[src/rtl/sprite_rom_arbiter.sv]
// Round-robin arbiter sharing one synchronous sprite ROM port among the
// dino, obstacle and background renderers. Grants are registered, and the
// one-hot response strobe follows each grant by one cycle.
module sprite_rom_arbiter #(
  parameter int unsigned NUM_REQ = 4,
  parameter int unsigned ADDR_W  = 8,
  parameter int unsigned SEL_W   = 3,
  parameter int unsigned DATA_W  = 1
) (
  input  logic                      clk,
  input  logic                      rst,
  input  logic                      i_enable,
  input  logic [NUM_REQ-1:0]        i_req,
  input  logic [NUM_REQ*ADDR_W-1:0] i_addr,
  input  logic [NUM_REQ*SEL_W-1:0]  i_sel,
  output logic [NUM_REQ-1:0]        o_gnt,
  output logic                      o_rom_en,
  output logic [ADDR_W-1:0]         o_rom_addr,
  output logic [SEL_W-1:0]          o_rom_sel,
  input  logic [DATA_W-1:0]         i_rom_data,
  output logic [NUM_REQ-1:0]        o_rsp_valid,
  output logic [DATA_W-1:0]         o_rsp_data,
  output logic                      o_busy
);

  localparam int unsigned PtrW = (NUM_REQ > 1) ? $clog2(NUM_REQ) : 1;

  logic [NUM_REQ-1:0] gnt_q, gnt_d;
  logic [NUM_REQ-1:0] rsp_valid_q, rsp_valid_d;
  logic               rom_en_q, rom_en_d;
  logic [ADDR_W-1:0]  rom_addr_q, rom_addr_d;
  logic [SEL_W-1:0]   rom_sel_q, rom_sel_d;
  logic [PtrW-1:0]    ptr_q, ptr_d;

  logic [NUM_REQ-1:0] eligible;
  logic               win;
  logic [PtrW-1:0]    win_idx;
  int unsigned        idx;

  // Rotating priority search: first eligible requester at or after ptr.
  // The requester granted this cycle is masked so a held req is not re-granted.
  always_comb begin
    eligible = i_req & ~gnt_q;
    win      = 1'b0;
    win_idx  = '0;
    idx      = 0;
    for (int unsigned i = 0; i < NUM_REQ; i++) begin
      idx = (32'(ptr_q) + i) % NUM_REQ;
      if (!win && eligible[idx]) begin
        win     = 1'b1;
        win_idx = PtrW'(idx);
      end
    end
  end

  // Next-state for grant, ROM command, pointer and response strobe.
  always_comb begin
    gnt_d       = '0;
    rom_en_d    = 1'b0;
    rom_addr_d  = rom_addr_q;
    rom_sel_d   = rom_sel_q;
    ptr_d       = ptr_q;
    rsp_valid_d = gnt_q;
    if (i_enable && win) begin
      gnt_d      = NUM_REQ'(1) << win_idx;
      rom_en_d   = 1'b1;
      rom_addr_d = i_addr[win_idx*ADDR_W +: ADDR_W];
      rom_sel_d  = i_sel[win_idx*SEL_W +: SEL_W];
      ptr_d      = (win_idx == PtrW'(NUM_REQ - 1)) ? '0 : win_idx + 1'b1;
    end
  end

  // State registers; reset drops any in-flight access.
  always_ff @(posedge clk or posedge rst) begin
    if (rst) begin
      gnt_q       <= '0;
      rom_en_q    <= 1'b0;
      rom_addr_q  <= '0;
      rom_sel_q   <= '0;
      ptr_q       <= '0;
      rsp_valid_q <= '0;
    end else begin
      gnt_q       <= gnt_d;
      rom_en_q    <= rom_en_d;
      rom_addr_q  <= rom_addr_d;
      rom_sel_q   <= rom_sel_d;
      ptr_q       <= ptr_d;
      rsp_valid_q <= rsp_valid_d;
    end
  end

  assign o_gnt       = gnt_q;
  assign o_rom_en    = rom_en_q;
  assign o_rom_addr  = rom_addr_q;
  assign o_rom_sel   = rom_sel_q;
  assign o_rsp_valid = rsp_valid_q;
  assign o_rsp_data  = i_rom_data;
  assign o_busy      = rom_en_q | (|rsp_valid_q);

endmodule
[config.mk]
export PLATFORM = asap7
export DESIGN_NAME = sprite_rom_arbiter
export DESIGN_NICKNAME = d
export VERILOG_FILES = /design/src/rtl/sprite_rom_arbiter.sv
export SDC_FILE = /design/constraint.sdc
export NUM_CORES = 1
export LEC_CHECK = 0
export ABC_AREA = 1
export BUFFER_PORTS_ARGS = -buffer_cell BUFx2_ASAP7_75t_R
export CAP_MARGIN = 5
export CORE_MARGIN = 2
export CORE_UTILIZATION = 53
export CORNER = TC
export CTS_CLUSTER_SIZE = 20
export DETAILED_ROUTE_END_ITERATION = 12
export PLACE_DENSITY = 0.82
export SYNTH_ARGS = -nofsm -noshare
export SYNTH_HDL_FRONTEND = slang
export SYNTH_SLANG_ARGS = --single-unit
[constraint.sdc]
# times in ps, capacitances in fF
create_clock -name clk -period 420 [get_ports clk]
set_input_delay 42 -clock clk [delete_from_list [all_inputs] [get_ports clk]]
set_output_delay 42 -clock clk [all_outputs]
set_load 10 [all_outputs]
==> impl_metrics.tcl, run 1 <==
set metrics [dict create \
    status "complete, no violations" \
    die_area_um2 136 \
    wire_per_inst_um 1.74 \
    dr_total_vias 2335 \
    setup_tns_ps 0 \
    rows 27 \
    synthCells 246 \
    fp.coreArea_um2 55.1 \
    die_height_um 11.7 \
    max_cap_viol_count 0 \
    num_io_pins 74 \
    gp_congestion 0.571 \
    grt_max_degree 36 \
    cts_tree "built" \
    place_area_um2 37.4 \
    synth_cell_types 24 \
    period_needed_ps 402 \
    fin_skew_ps 3.96 \
    clock_latency_ps 49 \
    r2r_cells 11 \
    cts_sinks 22 \
    worstSetupStartpoint "ptr_q[0]" \
    place.port_buffers 71 \
    clkTransAtPathRegs_ps 38 \
    vias_per_cell 6.03 \
    worst_pin_slew_ps 185 \
    end_kind "flop" \
    period_share_pct 95.8 \
    synth_seq_cells 22 \
    dp_hpwl_um 584 \
    critical_path_peak_fanout 35 \
    cts-root-buf "BUFx2" \
    setup-violations-final 0 \
    syn_to_final_growth_pct 21.9 \
    routed_wl_um 673 \
    clock_path_buffers 2 \
    cts_resized 0 \
    diodes 0 \
    reg2reg_from "ptr_q[0]" \
    postCtsSetupRepairBufs 0 \
    die_w_um 11.7 \
    timing.rr.end "ptr_q[1]" \
    h-tree-depth 1 \
    cp_slowest_cell "DFFASRHQNx1" \
    drive_gt1_share_pct 36.9 \
    grt_usage_pct 6.12 \
    critPathLaunchType "flop" \
    hold_path.class "primary input to flop" \
    antenna_left 0 \
    yosysSeqAreaShare_pct 26.9 \
    slew_headroom_pct 42.3 \
    r2r_slack_ps 18 \
    initial_core_util_pct 56.3 \
    drtPass1Iterations 3 \
    crit_end "ptr_q[1]" \
    utilization_pct 68.6 \
    route.detailed.drc 0 \
    critical_path.cell_chain "BUFx3 > AOI21x1 > INVx1 > AOI21x1 > NOR2x2 > OAI21x1 > OAI21x1 > BUFx6f > AND2x2 > AND2x4 > NOR3x1" \
    fin_area_um2 37.8 \
    required_ps 456 \
    slew_viol_final 0 \
    hold_viol_final 0 \
    cts_inserted_buffers 3 \
    syn_area_um2 31.0 \
    drtIter0Drc 51 \
    rsz0062_at_grt "no" \
    ys_warn_count 1 \
    syn_avg_cell_area_um2 0.126 \
    grt_pass1_wl_mm 1.09 \
    arrival_ps 438 \
    fmax_mhz 2490 \
    critical_path.max_stage_delay_ps 73 \
    ctsHoldBuffers 0 \
    num-nets-final 386 \
    grt-ovfl-total 0 \
    grt_pass1_vias 2293 \
    crit_type "flop to flop" \
]
-- cell usage in the layout, fill, tap and decap left out --
master | synthesis | final
AND2x2 | 13 | 13
AND2x4 | 3 | 3
AND3x1 | 2 | 2
AO21x1 | 1 | 1
AOI21x1 | 26 | 26
BUFx2 | 7 | 74
BUFx3 | 2 | 4
BUFx6f | 3 | 2
BUFx8 | 0 | 1
DFFASRHQNx1 | 22 | 22
INVx1 | 42 | 42
INVx2 | 2 | 2
NAND2x1 | 29 | 29
NAND3x1 | 1 | 1
NOR2x1 | 15 | 15
NOR2x2 | 21 | 21
NOR3x1 | 12 | 12
OA21x2 | 1 | 1
OAI21x1 | 35 | 35
OAI22x1 | 2 | 2
OR5x1 | 1 | 1
TIEHIx1 | 1 | 22
XNOR2x2 | 1 | 1
XOR2x2 | 1 | 1
-- cell usage after synthesis --
cell	number	share of area, %
BUFx12f	3	2.5
NOR3x1	12	6.2
DFFASRHQNx1	22	27
OR5x1	1	0.38
BUFx3	2	0.56
NAND2x1	29	8.2
NOR2x2	21	9.9
OAI22x1	2	0.94
NAND3x1	1	0.52
XOR2x2	1	0.52
NOR2x1	15	4.2
TIEHIx1	1	0.14
OA21x2	1	0.33
XNOR2x2	1	0.52
AND2x4	3	1.4
AO21x1	1	0.28
INVx1	42	5.9
BUFx2	7	1.6
INVx2	2	0.38
AOI21x1	26	9.8
AND2x2	13	3.7
BUFx6f	3	1.4
AND3x1	2	0.56
OAI21x1	35	13
-- logic make-up after synthesis --
kind of cell,after synthesis,synth area share (%)
compound gates,65,24.5
xor+xnor,2,1.03
buf+inv,59,12.5
flops,22,26.9
other cells,1,0.141
simple gates,97,35.0
-- per-stage QoR --
stage	std cells	hold slack [ps]	setup slack [ps]
after floorplan	267	64.4	54.4
after global placement	383	71.9	45.3
after detailed placement	383	71.7	35.7
after CTS	387	23.4	34.7
after global routing	387	22.3	14.3
final	387	24.2	17.8
-- worst max-delay path, delay by kind of cell (launching register included) --
kind	cells	cell delay, ps
buffers and inverters	3	101
flip-flops	1	73
AND/OR/NAND/NOR	4	97
AO/OA/AOI/OAI	4	92
-- layout make-up --
| cell class | instances | area [um^2] |
|---|---|---|
| tie cells | 22 | 0.962 |
| clock buffers | 4 | 0.394 |
| repair buffers | 77 | 5.82 |
| fillers | 313 | 17.3 |
| flip-flops and latches | 22 | 8.34 |
| well taps | 54 | 1.57 |
| inverters | 44 | 1.95 |
| multi-input cells | 164 | 18.8 |
-- worst min-delay path by stage --
stage,from,cells after the start,to
floorplan,rst,1,o_gnt[0]
global placement,o_rom_addr[3],3,o_rom_addr[3]
detailed placement,o_rom_addr[0],3,o_rom_addr[0]
CTS,i_addr[5],5,o_rom_addr[5]
global route,i_addr[4],5,o_rom_addr[4]
finish,i_addr[5],5,o_rom_addr[5]
-- routing by layer --
| metal | GRT usage (%) | part of all wire (%) | up-vias | wire [um] |
|---|---|---|---|---|
| M1 | - | - | 914 | - |
| M2 | 11.8 | 34 | 1240 | 227 |
| M3 | 11.5 | 45 | 137 | 305 |
| M4 | 3.29 | 11 | 44 | 76 |
| M5 | 3.50 | 9.4 | 0 | 63 |
| M6 | 0 | 0 | 0 | 0 |
| M7 | 0 | 0 | - | 0 |
-- flip-flops by register name, summed over array words and instances (netlist names) --
name,flops
o_gnt,4
o_rom_en,1
o_rom_sel,3
o_rsp_valid,4
o_rom_addr,8
ptr_q,2
Power of run 1 is not shown: default switching activity piles up to over one toggle a cycle in this logic, so the estimate is an artifact.
==> run 2, diff against run 1 <==
--- a/config.mk
+++ b/config.mk
@@ -9,11 +9,11 @@
 export BUFFER_PORTS_ARGS = -buffer_cell BUFx2_ASAP7_75t_R
 export CAP_MARGIN = 5
 export CORE_MARGIN = 2
-export CORE_UTILIZATION = 53
+export CORE_UTILIZATION = 55
 export CORNER = TC
 export CTS_CLUSTER_SIZE = 20
 export DETAILED_ROUTE_END_ITERATION = 12
-export PLACE_DENSITY = 0.82
+export PLACE_DENSITY = 0.85
 export SYNTH_ARGS = -nofsm -noshare
 export SYNTH_HDL_FRONTEND = slang
 export SYNTH_SLANG_ARGS = --single-unit
==> constraint.sdc (replaced) <==
# times in ps, capacitances in fF
create_clock -name clk -period 510 [get_ports clk]
set_input_delay 51 -clock clk [delete_from_list [all_inputs] [get_ports clk]]
set_output_delay 51 -clock clk [all_outputs]
set_load 10 [all_outputs]
==> run 2 against run 1 <==
Global-route usage grew 0.064 points. Wire length shrank 1.3%. Register-to-register slack gained 88 ps. Sequential share of layout area grew 0.051 points. Via count shrank 0.39%. Critical path type unchanged. Critical endpoint unchanged.
==> impl_metrics.tcl, run 2 (same netlist as run 1, synthesis figures left out) <==
set metrics [dict create \
    status "complete, no violations" \
    crit_type "flop to flop" \
    routed_wl_um 664 \
    critPathLaunchType "flop" \
    fmax_mhz 2480 \
    die_height_um 11.5 \
    syn_to_final_growth_pct 21.6 \
    ctsHoldBuffers 0 \
    h-tree-depth 1 \
    place_area_um2 37.3 \
    period_share_pct 79.2 \
    m2_usage_pct 12.2 \
    required_ps 546 \
    cts_tree "built" \
    postCtsSetupRepairBufs 0 \
    arrival_ps 439 \
    irDropWorstVdd_mv 5.95 \
    num_io_pins 74 \
    place.port_buffers 71 \
    clock_path_buffers 2 \
    layout_setup_ws_ps 106 \
    max_cap_viol_count 0 \
    setup_tns_ps 0 \
    final_cell_mix "BUFx2, INVx1, OAI21x1" \
    fp.coreArea_um2 54.3 \
    hold_viol_final 0 \
    finalPower_uw 699 \
    grt_pass1_vias 2265 \
    wire_per_inst_um 1.72 \
    cp_slowest_cell "DFFASRHQNx1" \
    grt_pass1_wl_mm 1.09 \
    dp_slack_ps 128 \
    end_kind "flop" \
    worst_pin_slew_ps 186 \
    setup-violations-final 0 \
    grt_use_m4_pct 2.43 \
    drive_gt1_share_pct 36.7 \
    critical_path.max_stage_delay_ps 71 \
    grt_usage_pct 6.18 \
    largest_reg_flops 8 \
    initial_core_util_pct 57.1 \
    critical_path.cell_chain "BUFx3 > AOI21x1 > INVx1 > AOI21x1 > NOR2x2 > OAI21x1 > OAI21x1 > BUFx6f > AND2x2 > AND2x4 > NOR3x1" \
    cts_resized 0 \
    fin_skew_ps 5.05 \
    num-nets-final 385 \
    cts_sinks 22 \
    die_w_um 11.5 \
    hold_path.class "primary input to flop" \
    drtPass1Iterations 3 \
    gp_congestion 0.590 \
    final_common_cell "BUFx2" \
    dr_total_vias 2326 \
    p_leak_uw 0.0243 \
    drtIter0Drc 41 \
    route.detailed.drc 0 \
    nFillCells 292 \
    top_usage_layer "M3" \
    clkTransAtPathRegs_ps 39 \
    cts_inserted_buffers 3 \
    diodes 0 \
    dp_hpwl_um 576 \
    grt-ovfl-total 0 \
    slew_viol_final 0 \
    die_area_um2 132 \
    antenna_left 0 \
    power_density_nw_per_um2 18500 \
    cts-root-buf "BUFx2" \
    vias_per_cell 6.03 \
    period_needed_ps 404 \
    grt_max_degree 36 \
    slew_headroom_pct 41.9 \
    fin_area_um2 37.7 \
    critical_path_peak_fanout 35 \
    clock_latency_ps 48 \
    grt_util_m3_pct 12.4 \
    rows 27 \
    rsz0062_at_grt "no" \
]
-- run 2: changes by cell type in the layout (fill, tap and decap cells not counted) --
cell   previous run  this run
BUFx3             4         3
-- run 2: per-stage QoR --
step / hold WS [ps] / util (%) / instances
floorplan: 73.4 / - / 267
CTS: 33.6 / 69.5 / 386
detailed placement: 71.7 / 68.7 / 382
global route: 33.3 / 69.5 / 386
global placement: 71.1 / 68.7 / 382
finish: 33.8 / 69.5 / 386
-- run 2: worst paths after layout --
kind	slack [ps]	start	endpoint	depth (start not counted)
setup / recovery	106	ptr_q[0]	ptr_q[1]	11
hold / removal	34	i_addr[3]	o_rom_addr[3]	5
setup reg to reg	106	ptr_q[0]	ptr_q[1]	11
hold reg to reg	67	o_gnt[3]	o_rsp_valid[3]	1
max in group asynchronous	433	rst	o_rom_addr[6]	2
min in group asynchronous	42	rst	o_rom_sel[0]	2
-- run 2: routing by layer --
metal	share of wire, %	wire, um
M3	47	312
M2	35	230
M6	0	0
M4	9.3	62
M5	8.7	58
M7	0	0
-- run 2: worst max-delay path, delay by kind of cell, from the launching register on --
kind,cells,cell delay [ps]
AO/OA/AOI/OAI,4,93
buffers and inverters,3,96
flip-flops,1,71
AND/OR/NAND/NOR,4,99
-- run 2: cell type report --
class | count | area, um^2 | share of cell area [%]
timing repair buffer | 76 | 5.73 | 15.2
tie | 22 | 0.962 | 2.55
tap | 54 | 1.57 | 4.17
clock buffer | 4 | 0.394 | 1.04
sequential | 22 | 8.34 | 22.1
inverter | 44 | 1.95 | 5.18
multi-input combinational | 164 | 18.8 | 49.8
-- run 2: report_power, final --
part / internal [uW] / switching, uW / leakage, uW
registers: 77.6 / 11.0 / 0.00368
clock network: 12.7 / 15.7 / 0.000443
logic: 186 / 395 / 0.0201
Note: power is estimated with default switching activity, not from simulation.
==> run 3, diff against run 2 <==
--- a/config.mk
+++ b/config.mk
@@ -9,11 +9,11 @@
 export BUFFER_PORTS_ARGS = -buffer_cell BUFx2_ASAP7_75t_R
 export CAP_MARGIN = 5
 export CORE_MARGIN = 2
-export CORE_UTILIZATION = 55
+export CORE_UTILIZATION = 48
 export CORNER = TC
 export CTS_CLUSTER_SIZE = 20
 export DETAILED_ROUTE_END_ITERATION = 12
-export PLACE_DENSITY = 0.85
+export PLACE_DENSITY = 0.79
 export SYNTH_ARGS = -nofsm -noshare
 export SYNTH_HDL_FRONTEND = slang
 export SYNTH_SLANG_ARGS = --single-unit
==> constraint.sdc (replaced) <==
# times in ps, capacitances in fF
create_clock -name clk -period 330 [get_ports clk]
set_input_delay 33 -clock clk [delete_from_list [all_inputs] [get_ports clk]]
set_output_delay 33 -clock clk [all_outputs]
set_load 10 [all_outputs]
==> run 3 against run 2 <==
The flow now finishes with violations (negative setup slack). Critical path depth increased by 1. Worst setup slack got worse by 120 ps. Die area increased by 9.4%. Sequential cell count unchanged. Cell count increased by 8.5%. Wire length increased by 9.2%. Fmax increased by 16%. Design area increased by 10%. Critical path type unchanged.
==> impl_metrics.tcl, run 3 (same netlist as run 1, synthesis figures left out) <==
set metrics [dict create \
    status "complete, but fails checks" \
    violations "negative setup slack" \
    slew_viol_final 0 \
    fin_skew_ps 4.22 \
    slew_headroom_pct 40.8 \
    fp.coreArea_um2 62.2 \
    worst_pin_slew_ps 189 \
    dr_total_vias 2447 \
    routed_wl_um 725 \
    seqCellArea_um2 8.34 \
    grt_usage_pct 6.01 \
    grt_util_m3_pct 11.8 \
    gp_congestion 0.568 \
    antenna_left 0 \
    rows 29 \
    grt_use_m4_pct 2.02 \
    cp_slowest_cell "DFFASRHQNx1" \
    cpMostUsedCell "BUFx3" \
    required_ps 363 \
    syn_to_final_growth_pct 34.2 \
    initial_core_util_pct 49.9 \
    cpLargestDelayFamily "buffers and inverters" \
    worstHoldStart "i_addr[6]" \
    cts_tree "built" \
    diodes 0 \
    critical_path.max_stage_delay_ps 76 \
    die_area_um2 145 \
    num-nets-final 414 \
    arrival_ps 382 \
    hold_path.class "primary input to flop" \
    hold_viol_final 0 \
    cts_sinks 22 \
    period_share_pct 106 \
    h-tree-depth 1 \
    cts_inserted_buffers 3 \
    cts-root-buf "BUFx2" \
    ctsHoldBuffers 0 \
    die_w_um 12.0 \
    dp_cells 404 \
    num_io_pins 74 \
    max_cap_viol_count 0 \
    reg2reg_from "ptr_q[0]" \
    fin_hold_ws_ps 12.3 \
    grt_max_degree 23 \
    critical_path.cell_chain "BUFx6f > AOI21x1 > BUFx3 > OAI22x1 > BUFx3 > NAND2x1 > OAI21x1 > AOI21x1 > BUFx3 > BUFx10 > NOR3x1 > OAI21x1" \
    wire_per_inst_um 1.73 \
    clock_latency_ps 50 \
    m2_usage_pct 11.5 \
    drive_gt1_share_pct 43.5 \
    critical_path_peak_fanout 8 \
    period_needed_ps 348 \
    largest_reg_flops 8 \
    setup-violations-final 12 \
    grt_pass1_wl_mm 1.14 \
    nFillCells 335 \
    top_usage_layer "M3" \
    place.port_buffers 71 \
    die_height_um 12.0 \
    critPathLaunchType "flop" \
    crit_type "flop to flop" \
    rsz0062_at_grt "yes" \
    grt-ovfl-total 0 \
    dp_hpwl_um 599 \
    vias_per_cell 5.84 \
    worstSetupStartpoint "ptr_q[0]" \
    drtIter0Drc 33 \
    drtPass1Iterations 2 \
    stdcell_count 419 \
    cp_num_buf_inv 5 \
    multi_input_area_um2 19.1 \
    end_kind "flop" \
    clkTransAtPathRegs_ps 42 \
    route.detailed.drc 0 \
    grt_pass1_vias 2413 \
    layout_setup_ws_ps -18.5 \
    fmax_mhz 2870 \
    final_common_cell "BUFx2" \
    final_cell_mix "BUFx2, INVx1, OAI21x1" \
    clock_path_buffers 2 \
]
[run 3: per-layer routing]
| metal | wire, um | vias to the layer above |
|---|---|---|
| M2 | 239 | 1280 |
| M4 | 65 | 44 |
| M5 | 73 | 0 |
| M1 | - | 969 |
| M6 | 0 | 0 |
| M3 | 347 | 154 |
| M7 | 0 | - |
[run 3: cell type report]
class	count	area share, %
multi-input cells	164	45.8
flip-flops and latches	22	20.0
tie cells	22	2.31
inverters	44	4.80
well taps	58	4.06
clock buffers	3	0.525
repair buffers	105	22.2
clock inverters	1	0.175
[run 3: worst register-to-register path, stage delays in order, from the launching register on]
cell,delay [ps]
DFFASRHQNx1,76
BUFx6f,30
AOI21x1,28
BUFx3,26
OAI22x1,15
BUFx3,26
NAND2x1,14
OAI21x1,12
AOI21x1,22
BUFx3,26
BUFx10,24
NOR3x1,18
OAI21x1,14
[run 3: through the flow]
| step | utilization (%) | TNS, ps | setup slack [ps] | area, um^2 |
|---|---|---|---|---|
| 2_1_floorplan | - | -234 | -20.5 | 32.0 |
| 3_3_place_gp | 63.3 | -39.4 | -5.82 | 39.4 |
| 4_1_cts | 66.4 | -97.2 | -11.6 | 41.3 |
| 6_report | 67.0 | -173 | -18.5 | 41.6 |
| 5_1_grt | 67.0 | -326 | -29.4 | 41.6 |
| 3_5_place_dp | 63.3 | -98.5 | -10.4 | 39.4 |
[run 3: path summary, 6_finish.rpt]
kind / end / slack, ps / depth (start not counted)
worst min register to register: o_rsp_valid[3] / 69 / 1
min in group asynchronous: o_rom_addr[1] / 22 / 2
worst max-delay path: o_rom_sel[2] / -18 / 12
max in group asynchronous: o_gnt[0] / 273 / 2
worst max register to register: o_rom_sel[2] / -18 / 12
worst min-delay path: o_rom_addr[6] / 12 / 5
[run 3: timing repair]
action,4_1_cts,5_1_grt
endpoints found under the setup margin,12,17
cloned,4,0
pin swaps,1,6
gates resized for setup,16,3
setup buffers,5,2
Power of run 3 is left out for the same reason.
